`src/rtl/ones_count_pkg.sv`:
```
// ============================================================================
// Module : ones_count_pkg
// Brief  : Shared constants and width helper for the ones-count block.
// Rev    : 1.0
// ============================================================================
`default_nettype none

package ones_count_pkg;

  localparam int DEFAULT_N = 3;

  function automatic int popcount_width(input int n);
    return $clog2(n + 1);
  endfunction

endpackage

`default_nettype wire

```
`src/rtl/full_adder_cell.sv`:
```
// ============================================================================
// Module : full_adder_cell
// Brief  : 3-input full adder; carry is the majority term, sum the 3-way XOR.
// Rev    : 1.0
// ============================================================================
`default_nettype none

module full_adder_cell (
  input  logic a,
  input  logic b,
  input  logic cin,
  output logic sum,
  output logic carry
);

  // Two-level product-term form of the majority function.
  assign carry = (a & b) | (a & cin) | (b & cin);
  assign sum   = a ^ b ^ cin;

endmodule

`default_nettype wire

```
`src/rtl/ones_count_reg.sv`:
```
// ============================================================================
// Module : ones_count_reg
// Brief  : Population count of N bits, combinational and registered.
// Rev    : 1.0
// ============================================================================
`default_nettype none

module ones_count_reg
  import ones_count_pkg::*;
#(
  parameter int N  = DEFAULT_N,
  parameter int CW = popcount_width(N)
) (
  input  logic          clk,
  input  logic          rst_n,
  input  logic          en,
  input  logic [N-1:0]  din,
  output logic [CW-1:0] count_comb,
  output logic [CW-1:0] count_q,
  output logic          count_q_valid,
  output logic          all_ones,
  output logic          none
);

  localparam int G = (N + 2) / 3;

  logic [3*G-1:0] din_pad;
  logic [G-1:0]   sum_w;
  logic [G-1:0]   carry_w;

  logic [CW-1:0]  count_d;
  logic           valid_d;
  logic           all_ones_d;
  logic           none_d;

  always_comb begin
    din_pad        = '0;
    din_pad[N-1:0] = din;
  end

  // Each cell reduces a group of three bits to a 2-bit weight; N=3 is one cell.
  generate
    for (genvar g = 0; g < G; g++) begin : g_fa
      full_adder_cell u_fa (
        .a     (din_pad[3*g+2]),
        .b     (din_pad[3*g+1]),
        .cin   (din_pad[3*g]),
        .sum   (sum_w[g]),
        .carry (carry_w[g])
      );
    end
  endgenerate

  always_comb begin
    count_comb = '0;
    for (int g = 0; g < G; g++) begin
      count_comb = count_comb + CW'({carry_w[g], sum_w[g]});
    end
  end

  always_comb begin
    count_d    = count_q;
    valid_d    = count_q_valid;
    all_ones_d = all_ones;
    none_d     = none;
    if (en) begin
      count_d    = count_comb;
      valid_d    = 1'b1;
      all_ones_d = (count_comb == CW'(N));
      none_d     = (count_comb == '0);
    end
  end

  always_ff @(posedge clk or negedge rst_n) begin
    if (!rst_n) begin
      count_q       <= '0;
      count_q_valid <= 1'b0;
      all_ones      <= 1'b0;
      none          <= 1'b0;
    end else begin
      count_q       <= count_d;
      count_q_valid <= valid_d;
      all_ones      <= all_ones_d;
      none          <= none_d;
    end
  end

endmodule

`default_nettype wire

```
`config.mk`:
```
export PLATFORM = ihp-sg13g2
export DESIGN_NAME = ones_count_reg
export DESIGN_NICKNAME = d
export VERILOG_FILES = /design/src/rtl/ones_count_pkg.sv /design/src/rtl/full_adder_cell.sv /design/src/rtl/ones_count_reg.sv
export SDC_FILE = /design/constraint.sdc
export NUM_CORES = 1
export LEC_CHECK = 0
export ABC_AREA = 0
export BUFFER_PORTS_ARGS = -buffer_cell sg13g2_buf_2
export CORE_AREA = 25 25 88 91
export DETAILED_ROUTE_END_ITERATION = 7
export DIE_AREA = 0 0 113 116
export GPL_ROUTABILITY_DRIVEN = 0
export HOLD_SLACK_MARGIN = 0.02
export PLACE_DENSITY = 0.35
export SLEW_MARGIN = 20
export SYNTH_ARGS = -nofsm -noshare
export SYNTH_HDL_FRONTEND = slang
export SYNTH_SLANG_ARGS = --single-unit
export TNS_END_PERCENT = 20
```
`constraint.sdc`:
```
create_clock -name clk -period 0.8 [get_ports clk]
set_input_delay 0.16 -clock clk [delete_from_list [all_inputs] [get_ports clk]]
set_output_delay 0.16 -clock clk [all_outputs]
set_load 0.05 [all_outputs]
```
==> metrics.yaml, run 1 <==
status: "finished clean"
p_per_area_nw_per_um2: 1078
wl_metal3_um: 417
cp.required_ps: 640
tightestPinTransition_ps: 137.5
hold_end: "all_ones"
antenna_found_initial: 0
cts_tree: "built"
stdcell_area_um2: 602.4
drv_fanout: 0
hold_violations: 0
layout-drive-gt1-share_pct: 40.54
taps: 0
initial_utilization_pct: 10.23
die_h_um: 116
arrival_ps: 590
path_class: "in2out"
reg2regPathDepth: 2
num_vias: 172
clk-insertion-delay-late_ps: 140
firstDrtPassIters: 2
period_share_pct: 93.34
clock.fmax_mhz: 1339
p_leak_nw: 212.4
final_common_cell: "buf_2"
viasPerCell: 4.649
hold_class: "in2reg"
rsz0062_at_grt: "false"
synth_nets: 26
r2r-start: "all_ones"
cpPeakStageDelay_ps: 150
rows: 17
ys_ff_latch: 5
timing.reg2reg.setup_slack_ps: 390
maxCapViolations: 0
hold_depth: 2
syn-cell-area_um2: 410.1
cp-end-kind: "primary output"
chipWidth_um: 113
route.detailed.drc: 0
numPortBuffers: 12
synthToLayoutAreaGrowth_pct: 46.90
peakVddDrop_v: 0.002011
nNetsFinal: 44
syn_area_per_cell_um2: 20.50
drtIter0Drc: 9
placed_cell_area_um2: 526.2
grt_pass1_wl_mm: 1.389
final_max_slew_viol_count: 0
io_pins: 13
synthCells: 20
h-tree-depth: 1
reg2reg_to: "all_ones"
cts.clk_slew.worst_paths_ps: 40
clock-skew-final_ps: 0
clockBufferDepth: 2
slowest_stage: "xnor2_1"
instances_no_fill: 37
slew_headroom_pct: 94.52
setup_viol_count_final: 0
grt_use_total_pct: 1.174
grt_max_degree: 7
yosysWarningCount: 1
ant_nets: 0
core_um2: 4010
hp-start: "en"
cp_max_fo: 4
die-area_um2: 13110
wl_um: 991
wl_metal4_um: 0
path_cells: "buf_8 -> xnor2_1 -> xnor2_1 -> buf_8"
clockRootBuffer: "buf_2"
ys_types: 11
grt_pass1_vias: 206
highest_layer: "Metal3"
cts_buffers: 3
dp.cells: 33
gr-total-overflow: 0
total_power_w: 0.0006493
startpoint_type: "primary input"
postCtsHoldBufs: 0
ys_seq_area_share_pct: 59.73
wl_per_cell_um: 26.78
cts_num_sinks: 5
period_needed_ps: 746.7
metal2_length_um: 573
postCtsSetupBuffers: 0
n_antenna_cell: 0
fin_setup_tns_ps: 0
final_cell_mix: "buf_2, dfrbpq_1, mux2_1, buf_8, buf_1"
num-fill-cells: 311
==> metrics by stage <==
step / hold WS (ps) / setup WS [ps] / utilization (%)
final: 216.9 / 53.31 / 15.02
after global routing: 217.3 / 2.873 / 15.02
after CTS: 218.1 / 12.66 / 13.94
after detailed placement: 283.7 / 12.99 / 13.12
after global placement: 285.0 / 13.11 / 13.12
after floorplan: 241.2 / 83.09 / -
==> layer usage <==
metal   up-vias  global-route usage (%)
Metal1      103                       -
Metal2       69                   2.989
Metal3        0                   1.820
Metal4        0                       0
Metal5        -                       0
==> power by group <==
group          internal (W)  total, W  switching, W
Combinational     0.0000610  0.000147     0.0000864
Sequential         0.000356  0.000363    0.00000686
Clock             0.0000772  0.000139     0.0000619
==> area by class of cell <==
type                    count  area, um2  area share (%)
multi-input cells          12      145.2           24.10
repair buffers             15      174.2           28.92
clock buffers               3      27.22           4.518
flip-flops and latches      5      244.9           40.66
inverters                   1      5.443          0.9036
clock inverters             1      5.443          0.9036
==> sequential cells by signal (all words and copies together) (netlist names) <==
register and cells:
all_ones 1, count_q 2, count_q_valid 1, none 1
==> synth_stat cells (all sizes together) <==
master / count / area (um2)
nand4: 1 / 10.89
nor3: 1 / 9.072
inv: 1 / 5.443
dfrbpq: 5 / 244.9
o21ai: 1 / 9.072
a21oi: 1 / 9.072
mux2: 3 / 54.43
xnor2: 2 / 29.03
buf: 2 / 14.52
or2: 1 / 9.072
nor2: 2 / 14.52
==> logic make-up (layout without fill, tap and decap cells) <==
| kind of cell | count (synthesis) | count (layout) | share of synthesized area [%] |
|---|---|---|---|
| simple gates | 5 | 5 | 10.62 |
| mux | 3 | 3 | 13.27 |
| compound gates | 2 | 2 | 4.425 |
| flops | 5 | 5 | 59.73 |
| xor+xnor | 2 | 2 | 7.080 |
| buf+inv | 3 | 20 | 4.867 |
==> what timing repair did <==
action	in CTS	in global routing
resized for setup	0	4
setup endpoints to repair	0	1
endpoints found under the hold margin	0	0
==> critical path, delay by kind of cell <==
| family | cells | cell delay [ps] |
|---|---|---|
| xor gates and xnor gates | 2 | 240 |
| buffers and inverters | 2 | 190 |
==> how the worst max path moves through the flow <==
stage,depth (start not counted),end,from,slack [ps]
floorplan,3,count_comb[0],din[0],80
global placement,4,count_comb[0],din[0],10
detailed placement,4,count_comb[0],din[0],10
CTS,4,count_comb[0],din[0],10
global route,4,count_comb[0],din[1],3
finish,4,count_comb[0],din[1],50
Note: power is estimated with default switching activity, not from simulation.
==> run 2: changes to the inputs <==
- BUFFER_PORTS_ARGS: -buffer_cell sg13g2_buf_2 -> unset
- DONT_BUFFER_PORTS: unset -> 1
- PLACE_DENSITY: 0.35 -> 0.31
==> run 2 against run 1 <==
Against the previous run: sequential cell count stayed put; sequential share of layout area increased by 9.2 points; via count shrank 3.5%; setup slack improved by 54 ps; first-iteration DRC count is 44% lower; count of clock-buffer cells in the layout unchanged; combinational power is 27% lower; cell area shrank 18%; clock power about the same; critical endpoint unchanged; highest routed layer is now Metal4.
==> metrics.yaml, run 2 (same netlist as run 1, synthesis figures left out) <==
slew_headroom_pct: 95.16
status: "finished clean"
final_common_cell: "buf_2"
clockBufferDepth: 2
io_pins: 13
peakVddDrop_v: 0.002882
slowest_stage: "buf_2"
hold_violations: 0
grt_pass1_wl_mm: 1.548
tightestPinTransition_ps: 121.4
startpoint_type: "primary input"
crit_top_cell: "xnor2_1"
path_cells: "xnor2_1 -> xnor2_1 -> buf_2"
cts_tree: "built"
cp.required_ps: 640
rows: 17
grt_max_degree: 7
hp-start: "en"
drv_fanout: 0
layout-drive-gt1-share_pct: 34.48
p_per_area_nw_per_um2: 1243
clock-skew-final_ps: 0
largest-register: "count_q"
wl_per_cell_um: 36.31
antenna_found_initial: 0
gr-total-overflow: 0
postCtsSetupBuffers: 0
setup_viol_count_final: 0
viasPerCell: 5.724
cp_max_fo: 5
num_vias: 166
clockRootBuffer: "buf_2"
die-area_um2: 13110
worstSetupStartpoint: "din[0]"
clk-insertion-delay-late_ps: 140
chipWidth_um: 113
period_needed_ps: 692.9
path_class: "in2out"
taps: 0
cts_buffers: 3
die_h_um: 116
numPortBuffers: 0
drtIter0Drc: 5
cpLargestDelayFamily: "XOR/XNOR gates"
cpPeakStageDelay_ps: 170
period_share_pct: 86.62
core_um2: 4010
fin_setup_tns_ps: 0
final_max_slew_viol_count: 0
wl_mm: 1.053
hold_class: "in2reg"
firstDrtPassIters: 2
p_leak_nw: 219.9
maxCapViolations: 0
nNetsFinal: 36
synthToLayoutAreaGrowth_pct: 19.91
arrival_ps: 530
dp.cells: 25
n_antenna_cell: 0
grt_pass1_vias: 203
num-fill-cells: 304
initial_utilization_pct: 10.23
cp-end-kind: "primary output"
postCtsHoldBufs: 0
h-tree-depth: 1
crit_buf_inv: 1
ant_nets: 0
cts_num_sinks: 5
clock.fmax_mhz: 1443
grt_use_total_pct: 1.260
route.detailed.drc: 0
place_hpwl_um: 902.7
rsz0062_at_grt: "false"
cts.clk_slew.worst_paths_ps: 40
cts_resized: 0
instances_no_fill: 29
largest_register_ffs: 2
r2r-start: "all_ones"
final_cell_mix: "buf_2, dfrbpq_1, mux2_1"
run 2: changes by cell type in the layout (fill, tap and decap cells not counted):
| cell | previous run | this run |
|---|---|---|
| buf_1 | 3 | 0 |
| buf_2 | 12 | 10 |
| buf_8 | 3 | 0 |
run 2: worst reg2reg max path, stage by stage (launching register included):
cell and delay [ps]:
dfrbpq_1 190, inv_1 30, o21ai_1 70
run 2: report_power, final:
group / switching, W / internal [W]
clock: 0.0000623 / 0.0000772
sequential: 0.00000743 / 0.000356
combinational: 0.0000737 / 0.0000347
total: 0.000143 / 0.000468
run 2: final timing paths:
check,end,slack (ps),depth (start not counted)
max,count_comb[0],110,3
min,all_ones,100,1
max in group asynchronous,all_ones,670,0
min in group asynchronous,none,110,0
max reg2reg,all_ones,390,2
min reg2reg,all_ones,290,2
run 2: through the flow:
| step | setup WS (ps) | util [%] | hold WS, ps | power [W] | area [um2] |
|---|---|---|---|---|---|
| floorplan | 83.09 | - | 241.2 | 0.0004478 | 410.1 |
| global placement | 117.7 | 11.45 | 246.5 | 0.0004765 | 459.0 |
| detailed placement | 97.46 | 11.45 | 249.5 | 0.0004776 | 459.0 |
| CTS | 97.46 | 12.26 | 94.48 | 0.0006216 | 491.7 |
| global route | 51.67 | 12.26 | 91.13 | 0.0006456 | 491.7 |
| finish | 107.1 | 12.26 | 97.35 | 0.0006114 | 491.7 |
run 2: per-layer routing:
layer   vias to the layer above  routed length, um  GRT usage [%]
Metal5                        -                  0              0
Metal1                       87                  -              -
Metal4                        0                  1              0
Metal2                       77                265          1.336
Metal3                        2                785          3.443
run 2: cell type report:
class / count / area, um2 / share of cell area [%]
timing repair buffer: 7 / 63.50 / 12.92
clock inverter: 1 / 5.443 / 1.107
inverter: 1 / 5.443 / 1.107
sequential: 5 / 244.9 / 49.82
multi-input combinational: 12 / 145.2 / 29.52
clock buffer: 3 / 27.22 / 5.535
==> run 3: changes to the inputs <==
==> constraint.sdc (replaced) <==
create_clock -name clk -period 0.8 [get_ports clk]
set_input_delay 0.08 -clock clk [delete_from_list [all_inputs] [get_ports clk]]
set_output_delay 0.08 -clock clk [all_outputs]
set_load 0.05 [all_outputs]
==> run 3 against run 2 <==
Against the previous run: hold slack worse by 63 ps; final cell count up 6.9%; critical endpoint is now none; highest routed layer unchanged; largest power group unchanged; die area stayed put; largest cell class unchanged; power rose by 0.40%; clock power barely moved; count of clock-buffer cells in the layout is the same.
==> metrics.yaml, run 3 (same netlist as run 1, synthesis figures left out) <==
status: "finished clean"
tightestPinTransition_ps: 236.0
drtIter0Drc: 8
path_depth: 1
crit_buf_inv: 1
cp_max_fo: 2
grt_use_total_pct: 1.221
setup_viol_count_final: 0
wl_mm: 1.085
hold_violations: 0
clk-insertion-delay-late_ps: 140
chipWidth_um: 113
cpLargestDelayFamily: "buffers and inverters"
layout-drive-gt1-share_pct: 9.677
io_pins: 13
instances_no_fill: 31
route.detailed.drc: 0
final_common_cell: "buf_1"
placed_cell_area_um2: 446.3
largest-register: "count_q"
period_needed_ps: 638.8
cts_num_sinks: 5
hold_class: "in2async"
cp-end-kind: "primary output"
cpPeakStageDelay_ps: 220
postCtsSetupBuffers: 0
arrival_ps: 560
grt_pass1_wl_mm: 1.447
initial_utilization_pct: 10.23
preCtsSetupSlack_ps: 201.0
dp.cells: 25
postCtsHoldBufs: 0
endpoint: "none"
n_antenna_cell: 0
fin_util_pct: 12.76
core_um2: 4010
largest_register_ffs: 2
taps: 0
num_vias: 176
grt_max_degree: 7
clock-skew-final_ps: 0
timing.reg2reg.setup_slack_ps: 380
cts_resized: 0
slew_headroom_pct: 90.59
cp.required_ps: 720
cts.clk_slew.worst_paths_ps: 40
grt_pass1_vias: 194
period_share_pct: 79.85
stdcell_area_um2: 511.7
peakVddDrop_v: 0.004295
clock.fmax_mhz: 1565
final_max_slew_viol_count: 0
numPortBuffers: 0
firstDrtPassIters: 2
startpoint_type: "flop"
gr-total-overflow: 0
reg2reg_to: "all_ones"
drv_fanout: 0
antenna_found_initial: 0
clockRootBuffer: "buf_2"
h-tree-depth: 1
nNetsFinal: 38
slowest_stage: "buf_1"
synthToLayoutAreaGrowth_pct: 24.78
maxCapViolations: 0
path_class: "reg2out"
setup_ws_ps: 161.2
wl_per_cell_um: 35.00
p_per_area_nw_per_um2: 1200
reg2regPathDepth: 2
rows: 17
worstSetupStartpoint: "none"
cts_buffers: 3
rsz0062_at_grt: "false"
die-area_um2: 13110
viasPerCell: 5.677
fin_setup_tns_ps: 0
die_h_um: 116
p_leak_nw: 219.4
final_cell_mix: "buf_1, dfrbpq_1, mux2_1, buf_2"
cts_tree: "built"
ant_nets: 0
clockBufferDepth: 2
path_cells: "buf_1"
r2r-start: "all_ones"
[run 3: cell types whose count changed in the layout (fill, tap and decap cells not counted)]
cell           previous run  this run
buf_1                     0         7
buf_2                    10         3
dlygate4sd3_1             0         2
[run 3: cell type report]
type	instances	area [um2]
clock buffer	3	27.22
clock inverter	1	5.443
fill	305	3498
inverter	1	5.443
multi-input combinational	12	145.2
sequential	5	244.9
timing repair buffer	9	83.46
[run 3: per-layer routing]
metal	wire, um	GRT usage (%)	up-vias
Metal1	-	-	91
Metal2	285	1.477	83
Metal3	798	3.191	2
Metal4	1	0	0
Metal5	0	0	-
[run 3: worst min path at each step]
stage | endpoint | startpoint | slack, ps
5_1_grt | count_q_valid | rst_n | 20
3_5_place_dp | count_q_valid | rst_n | 180
2_1_floorplan | all_ones | en | 160
3_3_place_gp | all_ones | en | 170
4_1_cts | all_ones | en | 20
6_report | count_q_valid | rst_n | 30
[run 3: per-stage QoR]
stage / total power [W] / hold slack (ps)
after global placement: 0.0004684 / 168.8
final: 0.0006139 / 33.87
after global routing: 0.0006395 / 22.60
after floorplan: 0.0004478 / 161.2
after detailed placement: 0.0004692 / 177.8
after CTS: 0.0006101 / 21.40
[run 3: report_power, final]
part	switching (W)	internal [W]	total [W]
sequential	0.00000726	0.000356	0.000363
clock	0.0000642	0.0000773	0.000142
combinational	0.0000767	0.0000326	0.000109
total	0.000148	0.000465	0.000614
